===== src/rtl/shift_add_mult_pkg.sv =====
// Shared definitions for the sequential shift-add multiplier: FSM state type,
// default operand width and the iteration-counter width helper.
package shift_add_mult_pkg;

  localparam int DEFAULT_WIDTH = 8;

  typedef enum logic [1:0] {
    IDLE = 2'd0,
    RUN  = 2'd1,
    DONE = 2'd2
  } state_t;

  // The counter must hold WIDTH itself, since it steps once more on the last iteration.
  function automatic int cnt_width(input int width);
    return $clog2(width + 1);
  endfunction

endpackage


===== src/rtl/shift_add_mult_seq_add_stage.sv =====
// WIDTH+1-bit conditional adder: adds the operand into the accumulator high half
// when enabled, keeping the carry-out as the top bit of the sum.
module add_stage #(
  parameter int WIDTH = 8
) (
  input  logic [WIDTH-1:0] i_op,
  input  logic [WIDTH-1:0] i_acc_hi,
  input  logic             i_en,
  output logic [WIDTH:0]   o_sum
);

  logic [WIDTH:0] w_addend;

  assign w_addend = i_en ? {1'b0, i_op} : '0;
  assign o_sum    = {1'b0, i_acc_hi} + w_addend;

endmodule


===== src/rtl/shift_add_mult_seq.sv =====
// Sequential shift-add multiplier: one conditional add-and-shift per cycle, WIDTH+1
// cycles from accepted start to done. Optional signed mode: SHIFT_ADD_MULT_SIGNED_EN.
//
// Handshake: start is sampled only while busy=0; a, b (and sgn) are captured on
// that edge. done pulses for one cycle with product valid; product then holds.
module shift_add_mult_seq
  import shift_add_mult_pkg::*;
#(
  parameter int WIDTH = DEFAULT_WIDTH
) (
  input  logic               clk,
  input  logic               rst,
  input  logic               start,
  input  logic [WIDTH-1:0]   a,
  input  logic [WIDTH-1:0]   b,
`ifdef SHIFT_ADD_MULT_SIGNED_EN
  input  logic               sgn,
`endif
  output logic               busy,
  output logic               done,
  output logic [2*WIDTH-1:0] product,
  output state_t             o_dbg_state
);

  localparam int CNT_W = cnt_width(WIDTH);

  state_t               r_state;
  state_t               w_state_next;
  logic [WIDTH-1:0]     r_mcand;
  logic [WIDTH-1:0]     r_mplier;
  logic [2*WIDTH-1:0]   r_acc;
  logic [CNT_W-1:0]     r_cnt;
  logic                 r_neg;
  logic                 w_accept;
  logic                 w_last;
  logic [WIDTH:0]       w_sum;
  logic [2*WIDTH-1:0]   w_acc_next;
  logic [2*WIDTH-1:0]   w_result;
  logic [WIDTH-1:0]     w_a_mag;
  logic [WIDTH-1:0]     w_b_mag;
  logic                 w_neg_in;

`ifdef SHIFT_ADD_MULT_SIGNED_EN
  // Magnitudes are multiplied unsigned; -2^(WIDTH-1) maps onto itself as an unsigned value.
  assign w_a_mag  = (sgn && a[WIDTH-1]) ? -a : a;
  assign w_b_mag  = (sgn && b[WIDTH-1]) ? -b : b;
  assign w_neg_in = sgn & (a[WIDTH-1] ^ b[WIDTH-1]);
`else
  assign w_a_mag  = a;
  assign w_b_mag  = b;
  assign w_neg_in = 1'b0;
`endif

  add_stage #(.WIDTH(WIDTH)) u_add_stage (
    .i_op     (r_mcand),
    .i_acc_hi (r_acc[2*WIDTH-1:WIDTH]),
    .i_en     (r_mplier[0]),
    .o_sum    (w_sum)
  );

  // Shift {carry, sum, low half} right by one; the carry lands in the top bit.
  assign w_acc_next = {w_sum, r_acc[WIDTH-1:1]};
  assign w_result   = r_neg ? -w_acc_next : w_acc_next;

  always_ff @(posedge clk) begin
    if (rst) begin
      r_state <= IDLE;
    end else begin
      r_state <= w_state_next;
    end
  end

  always_comb begin
    w_state_next = r_state;
    w_accept     = 1'b0;
    w_last       = 1'b0;
    case (r_state)
      IDLE: begin
        if (start) begin
          w_accept     = 1'b1;
          w_state_next = RUN;
        end
      end
      RUN: begin
        if (r_cnt == CNT_W'(WIDTH - 1)) begin
          w_last       = 1'b1;
          w_state_next = DONE;
        end
      end
      DONE:    w_state_next = IDLE;
      default: w_state_next = IDLE;
    endcase
  end

  always_ff @(posedge clk) begin
    if (rst) begin
      r_mcand  <= '0;
      r_mplier <= '0;
      r_acc    <= '0;
      r_cnt    <= '0;
      r_neg    <= 1'b0;
      product  <= '0;
    end else if (w_accept) begin
      r_mcand  <= w_a_mag;
      r_mplier <= w_b_mag;
      r_acc    <= '0;
      r_cnt    <= '0;
      r_neg    <= w_neg_in;
    end else if (r_state == RUN) begin
      r_acc    <= w_acc_next;
      r_mplier <= r_mplier >> 1;
      r_cnt    <= r_cnt + CNT_W'(1);
      if (w_last) begin
        product <= w_result;
      end
    end
  end

  assign busy        = (r_state != IDLE);
  assign done        = (r_state == DONE);
  assign o_dbg_state = r_state;

endmodule


===== config.mk =====
export PLATFORM = asap7
export DESIGN_NAME = shift_add_mult_seq
export DESIGN_NICKNAME = d
export VERILOG_FILES = /design/src/rtl/shift_add_mult_pkg.sv /design/src/rtl/shift_add_mult_seq_add_stage.sv /design/src/rtl/shift_add_mult_seq.sv
export SDC_FILE = /design/constraint.sdc
export NUM_CORES = 1
export LEC_CHECK = 0
export BUFFER_PORTS_ARGS = -buffer_cell BUFx2_ASAP7_75t_R
export CAP_MARGIN = 20
export CORE_UTILIZATION = 43
export CORNER = WC
export DETAILED_ROUTE_END_ITERATION = 6
export PLACE_DENSITY = 0.68
export SETUP_SLACK_MARGIN = 10.0
export SYNTH_ARGS = -nofsm -noshare
export SYNTH_HDL_FRONTEND = slang
export SYNTH_HIERARCHICAL = 1
export SYNTH_MINIMUM_KEEP_SIZE = 0
export SYNTH_SLANG_ARGS = --single-unit

===== constraint.sdc =====
# times in ps, capacitances in fF
create_clock -name clk -period 640 [get_ports clk]
set_input_delay 32 -clock clk [delete_from_list [all_inputs] [get_ports clk]]
set_output_delay 32 -clock clk [all_outputs]
set_load 1 [all_outputs]

==> results of run 1 <==
-- final timing paths --
path | from | endpoint | cells past startpoint
worst max-delay path | r_mplier[0]$_SDFFE_PP0P_ | r_acc[15]$_SDFFE_PP0P_ | 12
worst max register to register | r_mplier[0]$_SDFFE_PP0P_ | r_acc[15]$_SDFFE_PP0P_ | 12
worst min register to register | r_cnt[2]$_SDFFE_PP0P_ | r_cnt[2]$_SDFFE_PP0P_ | 1
worst min-delay path | a[6] | r_mcand[6]$_SDFFE_PP0P_ | 3
-- per-layer routing --
layer,track usage [%],share of wire [%],vias up
M7,0,0,-
M6,0,0,0
M5,1.57,2.3,0
M4,1.68,6.9,17
M3,11.3,47,124
M2,14.2,44,1505
M1,-,-,1170
-- kinds of logic (layout without fill, tap and decap cells) --
group | Yosys count | after routing | synth area share [%]
xor+xnor | 15 | 15 | 5.57
fa+ha+maj | 4 | 4 | 1.38
buf+inv | 117 | 127 | 16.9
flops | 53 | 53 | 35.8
compound gates | 74 | 74 | 19.7
simple gates | 101 | 101 | 20.6
-- layout make-up --
class / count / area [µm²]
clock inverters: 2 / 0.146
flip-flops and latches: 53 / 15.5
inverters: 50 / 2.20
well taps: 72 / 2.10
fillers: 521 / 51.0
repair buffers: 69 / 5.04
multi-input cells: 194 / 20.6
clock buffers: 6 / 0.569
-- Yosys cell counts, drive strengths merged (3+ instances only) --
library cell  number
BUF               67
DFFHQN            53
INV               50
OA211             41
NAND2             24
OR2               22
AND2              21
OR3               13
XNOR2             13
AND3              11
AO21              10
AO32               8
OA21               6
NOR2               5
MAJ                3
-- flip-flops by register name, summed over array words and instances, names as in the netlist --
signal and flops:
r_acc 15, r_mcand 8, r_mplier 8, o_dbg_state 2
product 16, r_cnt 4
-- stage by stage --
step	cell area (µm²)	TNS, ps	power, mW	utilization, %	setup slack (ps)
after floorplan	43.7	-27.4	0.113	-	-16.8
after global placement	43.7	0	0.113	45.0	25.9
after detailed placement	43.7	0	0.113	45.0	21.1
after CTS	46.0	0	0.149	47.4	14.6
after global routing	46.1	0	0.152	47.5	3.07
final	46.1	0	0.148	47.5	19.2
-- timing repair --
item / in CTS / in global routing
endpoints found under the setup margin: 1 / 3
pin swaps: 1 / 2
gates cloned: 0 / 0
hold buffers: 21 / 0
gates resized for setup: 0 / 2
endpoints found under the hold margin: 18 / 0
setup buffers: 1 / 1
-- worst max-delay path, stage by stage, from the launching register on --
cell	delay, ps
DFFHQNx1	99
INVx2	18
BUFx3	32
NAND2x2	20
FAx1	44
OA221x2	60
AO221x1	57
AND3x1	32
OR4x1	70
AND3x1	31
OR4x1	61
OR3x1	43
OA211x2	53
-- power groups by stage --
stage	clock network, mW	registers (mW)	logic (mW)
after global routing	0.0388	0.0837	0.0299
after global placement	0	0.0865	0.0263
after floorplan	0	0.0864	0.0267
final	0.0365	0.0834	0.0283
after detailed placement	0	0.0866	0.0265
after CTS	0.0371	0.0834	0.0283
==> impl_metrics.json, run 1 <==
{
  "drt_iter0_markers": 42,
  "max_freq_mhz": 1610,
  "avgSynthCellArea_um2": 0.119,
  "ys_ff_latch": 53,
  "syn_to_final_growth_pct": 6.78,
  "start_util_pct": 44.5,
  "routedWlPerCell_um": 1.55,
  "cts.sink_count": 53,
  "core_um2": 97.1,
  "grtUsageTotal_pct": 5.89,
  "wl_m2_um": 304,
  "synth_cell_types": 28,
  "cts_htree_levels": 2,
  "die_x_um": 12.0,
  "syn-num-nets": 384,
  "power_frac_seq_pct": 56.3,
  "finalSetupViolCount": 0,
  "die_area_um2": 145,
  "hpwl_um": 503,
  "layout_commonest_cell": "BUFx2",
  "grt_first_pass_wirelength_um": 1160,
  "grt_pass1_vias": 2642,
  "hold_viol": 0,
  "yosysTopAreaCell": "DFFHQNx1",
  "overflow": 0,
  "wl_m4_um": 48,
  "rsz0062_at_grt": "yes",
  "die_h_um": 12.0,
  "nets": 393,
  "comb_power_share_pct": 19.1,
  "antenna_cells": 0,
  "period_minus_slack_ps": 621,
  "wl_um": 691,
  "syn_area_um2": 43.2,
  "ios": 39,
  "swShare_pct": 26.1,
  "crit_type": "flop to flop",
  "fin_hold_ws_ps": 7.77,
  "cts_tree": "built",
  "cts_root_buf": "BUFx2",
  "p_int_uw": 109,
  "wl_m3_um": 322,
  "endpoint_kind": "flop",
  "clk_path_buf_depth": 2,
  "clock_latency_ps": 87,
  "required_ps": 726,
  "ant_nets": 0,
  "leakagePower_nw": 607,
  "drv_cap": 0,
  "synth_top_area_share_pct": 35.8,
  "layout_common_cells": "BUFx2, DFFHQNx1, INVx1",
  "syn_inst": 364,
  "yosysWarnings": 33,
  "io_buffers": 38,
  "ff2ff_setup_slack_ps": 19,
  "firstDrtPassIters": 2,
  "p_sw_uw": 38.7,
  "hp-class": "input port to flop",
  "slew_viol_final": 0,
  "p_per_area_nw_per_um2": 3210,
  "ir_drop_mv": 1.07,
  "p_clk_share_pct": 24.6,
  "critPathLaunchType": "flop",
  "fin_crit_sh_pct": 97.0,
  "via_per_inst": 6.31,
  "crit_arrival_ps": 707,
  "rows": 36,
  "vias": 2816,
  "finalNonFillerCells": 446,
  "synthFlopType": "DFFHQNx1",
  "finClkSkew_ps": 10.2,
  "slew_headroom_pct": 15.6,
  "synthArstFlopShare_pct": 0,
  "grt_max_degree": 24,
  "numCtsBuffers": 5,
  "drive_gt1_share_pct": 51.1,
  "synthTopCellsByArea": "DFFHQNx1, OA211x2, BUFx2, INVx1, NAND2x1",
  "dp.cells": 415,
  "cts.clk_slew.worst_paths_ps": 70,
  "synth_seq_area_share_pct": 35.8,
  "worstMarginPinSlew_ps": 270,
  "crit_fanout": 4,
  "drc_errors": 0,
  "status": "finished clean",
  "gp_congestion": 0.552
}
(Power assumes the default switching activity.)
==> run 2, diff against run 1 <==
--- a/config.mk
+++ b/config.mk
@@ -10,7 +10,7 @@
 export CORE_UTILIZATION = 43
 export CORNER = WC
 export DETAILED_ROUTE_END_ITERATION = 6
-export PLACE_DENSITY = 0.68
+export PLACE_DENSITY_LB_ADDON = 0.3
 export SETUP_SLACK_MARGIN = 10.0
 export SYNTH_ARGS = -nofsm -noshare
 export SYNTH_HDL_FRONTEND = slang
==> impl_metrics.json, run 2 (synthesized netlist as in run 1, its figures left out) <==
{
  "status": "finished clean",
  "layout_commonest_cell": "BUFx2",
  "swShare_pct": 24.8,
  "gp_congestion": 0.542,
  "drc_errors": 0,
  "path_buf_inv": 3,
  "grt_first_pass_wirelength_um": 1180,
  "reg_top3": "product: 16 flops, r_acc: 15 flops",
  "finalNonFillerCells": 455,
  "routedWlPerCell_um": 1.56,
  "final_core_util_pct": 48.6,
  "grtUsageTotal_pct": 6.00,
  "slew_headroom_pct": 17.8,
  "p_clk_share_pct": 30.9,
  "finalSetupViolCount": 0,
  "critPathLaunchType": "flop",
  "crit_fanout": 4,
  "slowest_delay_ps": 95,
  "cts.clk_slew.worst_paths_ps": 76,
  "via_per_inst": 6.29,
  "comb_power_share_pct": 17.7,
  "power_frac_seq_pct": 51.4,
  "fin_hold_ws_ps": 6.84,
  "io_buffers": 38,
  "period_minus_slack_ps": 627,
  "path_delay_family": "simple AND/OR/NAND/NOR gates",
  "die_h_um": 12.0,
  "fin_crit_sh_pct": 97.9,
  "layout_common_cells": "BUFx2, DFFHQNx1, INVx1",
  "slowest_stage": "DFFHQNx1",
  "largest_reg_flops": 16,
  "ant_nets": 0,
  "top_layer": "M5",
  "hpwl_um": 503,
  "max_freq_mhz": 1600,
  "numCtsBuffers": 5,
  "final_area_um2": 47.2,
  "core_um2": 97.1,
  "wl_m3_um": 338,
  "ios": 39,
  "cp_cell_sequence": "INVx1 > BUFx3 > NAND2x2 > FAx1 > BUFx3 > AO21x1 > AO221x1 > AND3x1 > OR4x1 > AND3x1 > OR4x1 > OR3x1 > OA211x2",
  "cts_tree": "built",
  "vias": 2863,
  "overflow": 0,
  "drt_iter0_markers": 67,
  "start_util_pct": 44.5,
  "worstMarginPinSlew_ps": 263,
  "die_x_um": 12.0,
  "crit_type": "flop to flop",
  "wl_m4_um": 47,
  "clock_latency_ps": 89,
  "slew_viol_final": 0,
  "wl_um": 709,
  "p_int_uw": 122,
  "nets": 402,
  "leakagePower_nw": 630,
  "placed_area_um2": 43.7,
  "n_fill_cell": 520,
  "ir_drop_mv": 1.61,
  "crit_arrival_ps": 714,
  "hold_viol": 0,
  "cts_root_buf": "BUFx2",
  "drv_cap": 0,
  "grt_max_degree": 24,
  "dp.cells": 414,
  "grt_pass1_vias": 2610,
  "syn_to_final_growth_pct": 9.24,
  "wl_m2_um": 304,
  "antenna_cells": 0,
  "finClkSkew_ps": 11.3,
  "regMostFlops": "product",
  "hp-class": "input port to flop",
  "die_area_um2": 145,
  "cts_htree_levels": 2,
  "totalNegativeSetupSlack_ps": 0,
  "drive_gt1_share_pct": 52.0,
  "p_sw_uw": 40.3,
  "required_ps": 728,
  "endpoint_kind": "flop",
  "rsz0062_at_grt": "yes",
  "firstDrtPassIters": 2,
  "clk_path_buf_depth": 2,
  "cts.sink_count": 53,
  "rows": 36,
  "p_per_area_nw_per_um2": 3440
}
run 2: layout make-up:
type                    instances  area (µm²)  area share, %
clock buffers                   7        1.01           2.13
clock inverters                 1       0.117          0.247
inverters                      50        2.19           4.63
multi-input cells             194        20.6           43.7
flip-flops and latches         53        15.5           32.7
well taps                      72        2.10           4.45
repair buffers                 78        5.72           12.1
run 2: what timing repair did:
item,CTS,global route
pin swaps,2,8
gates resized for setup,0,1
hold buffers,21,6
setup endpoints to repair,2,3
setup buffers,3,3
hold endpoints to repair,18,6
run 2: path summary, 6_finish.rpt:
path	from	slack (ps)	end	cells past startpoint
max	r_mplier[0]$_SDFFE_PP0P_	13	r_acc[15]$_SDFFE_PP0P_	13
min	a[1]	7	r_mcand[1]$_SDFFE_PP0P_	3
max reg2reg	r_mplier[0]$_SDFFE_PP0P_	13	r_acc[15]$_SDFFE_PP0P_	13
min reg2reg	r_cnt[2]$_SDFFE_PP0P_	87	r_cnt[2]$_SDFFE_PP0P_	1
run 2: stage by stage:
| stage | setup WS (ps) | power (mW) |
|---|---|---|
| 2_1_floorplan | -16.8 | 0.113 |
| 3_3_place_gp | 22.5 | 0.113 |
| 3_5_place_dp | 17.9 | 0.113 |
| 4_1_cts | 13.3 | 0.163 |
| 5_1_grt | -0.847 | 0.167 |
| 6_report | 13.4 | 0.162 |
run 2: power by group through the flow:
stage | clock network, mW | logic [mW] | registers [mW]
after global placement | 0 | 0.0264 | 0.0865
after global routing | 0.0530 | 0.0305 | 0.0838
after floorplan | 0 | 0.0267 | 0.0864
final | 0.0502 | 0.0288 | 0.0834
after CTS | 0.0509 | 0.0283 | 0.0835
after detailed placement | 0 | 0.0265 | 0.0866
run 2: metal layers:
layer / vias up / global-route usage (%)
M3: 117 / 11.9
M5: 0 / 1.57
M1: 1188 / -
M7: - / 0
M6: 0 / 0
M4: 19 / 1.93
M2: 1539 / 13.8
run 2: worst min-delay path: cells and delay by family:
| kind | cells | cell delay [ps] |
|---|---|---|
| buf+inv | 2 | 49 |
| compound gates | 1 | 46 |
==> run 3, diff against run 2 <==
--- a/config.mk
+++ b/config.mk
@@ -5,6 +5,7 @@
 export SDC_FILE = /design/constraint.sdc
 export NUM_CORES = 1
 export LEC_CHECK = 0
+export ABC_AREA = 1
 export BUFFER_PORTS_ARGS = -buffer_cell BUFx2_ASAP7_75t_R
 export CAP_MARGIN = 20
 export CORE_UTILIZATION = 43
==> impl_metrics.json, run 3 <==
{
  "drive_gt1_share_pct": 32.1,
  "numCtsBuffers": 5,
  "reg2regPathDepth": 11,
  "synthMostInstantiatedCell": "INVx1",
  "avgSynthCellArea_um2": 0.126,
  "layout_common_cells": "BUFx2, INVx1, DFFHQNx1",
  "cts_root_buf": "BUFx2",
  "largest_reg_flops": 16,
  "leakagePower_nw": 649,
  "synthTopCellsByArea": "DFFHQNx1, AOI21x1, NAND2x1, OAI21x1, NOR2x1",
  "hpwl_um": 552,
  "crit_fanout": 21,
  "regMostFlops": "product",
  "cts.sink_count": 53,
  "slowest_delay_ps": 96,
  "io_buffers": 38,
  "max_freq_mhz": 1910,
  "synthAdderAreaFrac_pct": 0.429,
  "min_from": "rst",
  "fin_crit_sh_pct": 82.0,
  "finalSetupViolCount": 0,
  "clk_path_buf_depth": 2,
  "synth_top_area_share_pct": 32.5,
  "slew_viol_final": 0,
  "grtUsageTotal_pct": 6.33,
  "grt_first_pass_wirelength_um": 1320,
  "yosysWarnings": 33,
  "cp_cell_sequence": "INVx2 > NAND2x1 > FAx1 > INVx1 > NOR3x1 > INVx1 > NAND2x1 > XOR2x2 > AND3x1 > NAND2x1 > AOI21x1",
  "drv_cap": 0,
  "synth_xor_area_share_pct": 3.43,
  "synthFlopType": "DFFHQNx1",
  "syn_inst": 377,
  "required_ps": 713,
  "cts.clk_slew.worst_paths_ps": 81,
  "period_minus_slack_ps": 525,
  "synth_compound_area_share_pct": 24.6,
  "grt_max_degree": 27,
  "drc_errors": 0,
  "hold_end": "r_mcand[6]$_SDFFE_PP0P_",
  "synthArstFlopShare_pct": 0,
  "vias": 2986,
  "reg_top3": "product: 16 flops, r_acc: 15 flops",
  "clock_latency_ps": 94,
  "path_delay_family": "simple AND/OR/NAND/NOR gates",
  "ys_ff_latch": 53,
  "finClkSkew_ps": 14.4,
  "synth_comb_area_leader": "simple AND/OR/NAND/NOR gates",
  "p_per_area_nw_per_um2": 3000,
  "die_x_um": 12.5,
  "drt_iter0_markers": 35,
  "r2r_end": "product[11]$_SDFFE_PP0P_",
  "nets": 462,
  "layout_commonest_cell": "BUFx2",
  "start_util_pct": 44.2,
  "overflow": 0,
  "critPathLaunchType": "flop",
  "yosys.area_share.simple_pct": 26.7,
  "worstMarginPinSlew_ps": 255,
  "endpoint_kind": "flop",
  "synth_seq_area_share_pct": 32.5,
  "holdBufCountCts": 35,
  "rsz0062_at_grt": "no",
  "slowest_stage": "DFFHQNx1",
  "status": "finished clean",
  "path_buf_inv": 3,
  "ant_nets": 0,
  "gp_congestion": 0.537,
  "ios": 39,
  "grt_pass1_vias": 2967,
  "ir_drop_mv": 1.22,
  "wl_m3_um": 365,
  "via_per_inst": 5.75,
  "cts_htree_levels": 2,
  "synth_cell_types": 31,
  "antenna_cells": 0,
  "cts_setup_buffers": 0,
  "slew_headroom_pct": 20.2,
  "routedWlPerCell_um": 1.43,
  "r2r_start": "r_mplier[0]$_SDFFE_PP0P_",
  "hp-class": "input port to flop",
  "min_path_cells": 5,
  "crit_start": "r_mplier[0]$_SDFFE_PP0P_",
  "syn_area_um2": 47.5,
  "die_area_um2": 157,
  "hold_viol": 0,
  "yosysTopAreaCell": "DFFHQNx1",
  "rows": 38,
  "fin_hold_ws_ps": 2.59,
  "syn-num-nets": 397,
  "netlist_top_cells_count": "INVx1, DFFHQNx1, NAND2x1, AOI21x1, OAI21x1",
  "cp_common_cell": "NAND2x1",
  "die_h_um": 12.5,
  "firstDrtPassIters": 2,
  "totalNegativeSetupSlack_ps": 0,
  "crit_arrival_ps": 598,
  "core_um2": 107,
  "ff2ff_setup_slack_ps": 115,
  "syn_to_final_growth_pct": 14.4,
  "cts_tree": "built",
  "wl_m4_um": 48,
  "wl_m2_um": 314,
  "crit_type": "flop to flop",
  "wl_um": 743,
  "ctsResizeCount": 0
}
[run 3: worst max path at each step]
stage,slack [ps],cells past startpoint,endpoint
2_1_floorplan,160,13,product[11]$_SDFFE_PP0P_
3_3_place_gp,131,11,product[11]$_SDFFE_PP0P_
3_5_place_dp,123,11,product[11]$_SDFFE_PP0P_
4_1_cts,113,11,product[11]$_SDFFE_PP0P_
5_1_grt,88,11,product[11]$_SDFFE_PP0P_
6_report,115,11,product[11]$_SDFFE_PP0P_
[run 3: per-layer routing]
metal / GRT usage [%] / share of wire [%]
M6: 0 / 0
M5: 1.32 / 2.0
M4: 2.08 / 6.5
M7: 0 / 0
M3: 12.7 / 49
M2: 14.8 / 42
[run 3: worst reg2reg max path: stages, from the launching register on]
cell and delay (ps):
DFFHQNx1 96, INVx2 75, NAND2x1 62, FAx1 40, INVx1 32, NOR3x1 35
INVx1 21, NAND2x1 16, XOR2x2 48, AND3x1 43, NAND2x1 20, AOI21x1 20
[run 3: final cells by class]
cell class | count | area, µm²
clock inverter | 1 | 0.350
timing repair buffer | 76 | 5.54
tap | 76 | 2.22
clock buffer | 7 | 1.24
multi-input combinational | 235 | 26.2
fill | 545 | 53.1
inverter | 71 | 3.38
sequential | 53 | 15.5
[run 3: stage by stage]
step	utilization, %	setup slack [ps]	total power, mW	instance area, µm²	cells
4_1_cts	50.6	113	0.164	54.3	518
5_1_grt	50.6	88.1	0.168	54.4	519
6_report	50.6	115	0.163	54.4	519
2_1_floorplan	-	160	0.102	47.5	377
3_3_place_gp	46.7	131	0.103	50.2	475
3_5_place_dp	46.7	123	0.104	50.2	475
[run 3: cell families (layout without fill, tap and decap cells)]
family          count (synthesis)  count (layout)
xor+xnor                       10              10
fa+ha+maj                       1               1
simple gates                  122             122
buf+inv                        89             155
compound gates                102             102
flops                          53              53
[run 3: power by group]
group	leakage [nW]	total [mW]	internal, mW	switching (mW)
clock	26.9	0.0597	0.0323	0.0273
sequential	138	0.0811	0.0794	0.00163
combinational	485	0.0224	0.00826	0.0136
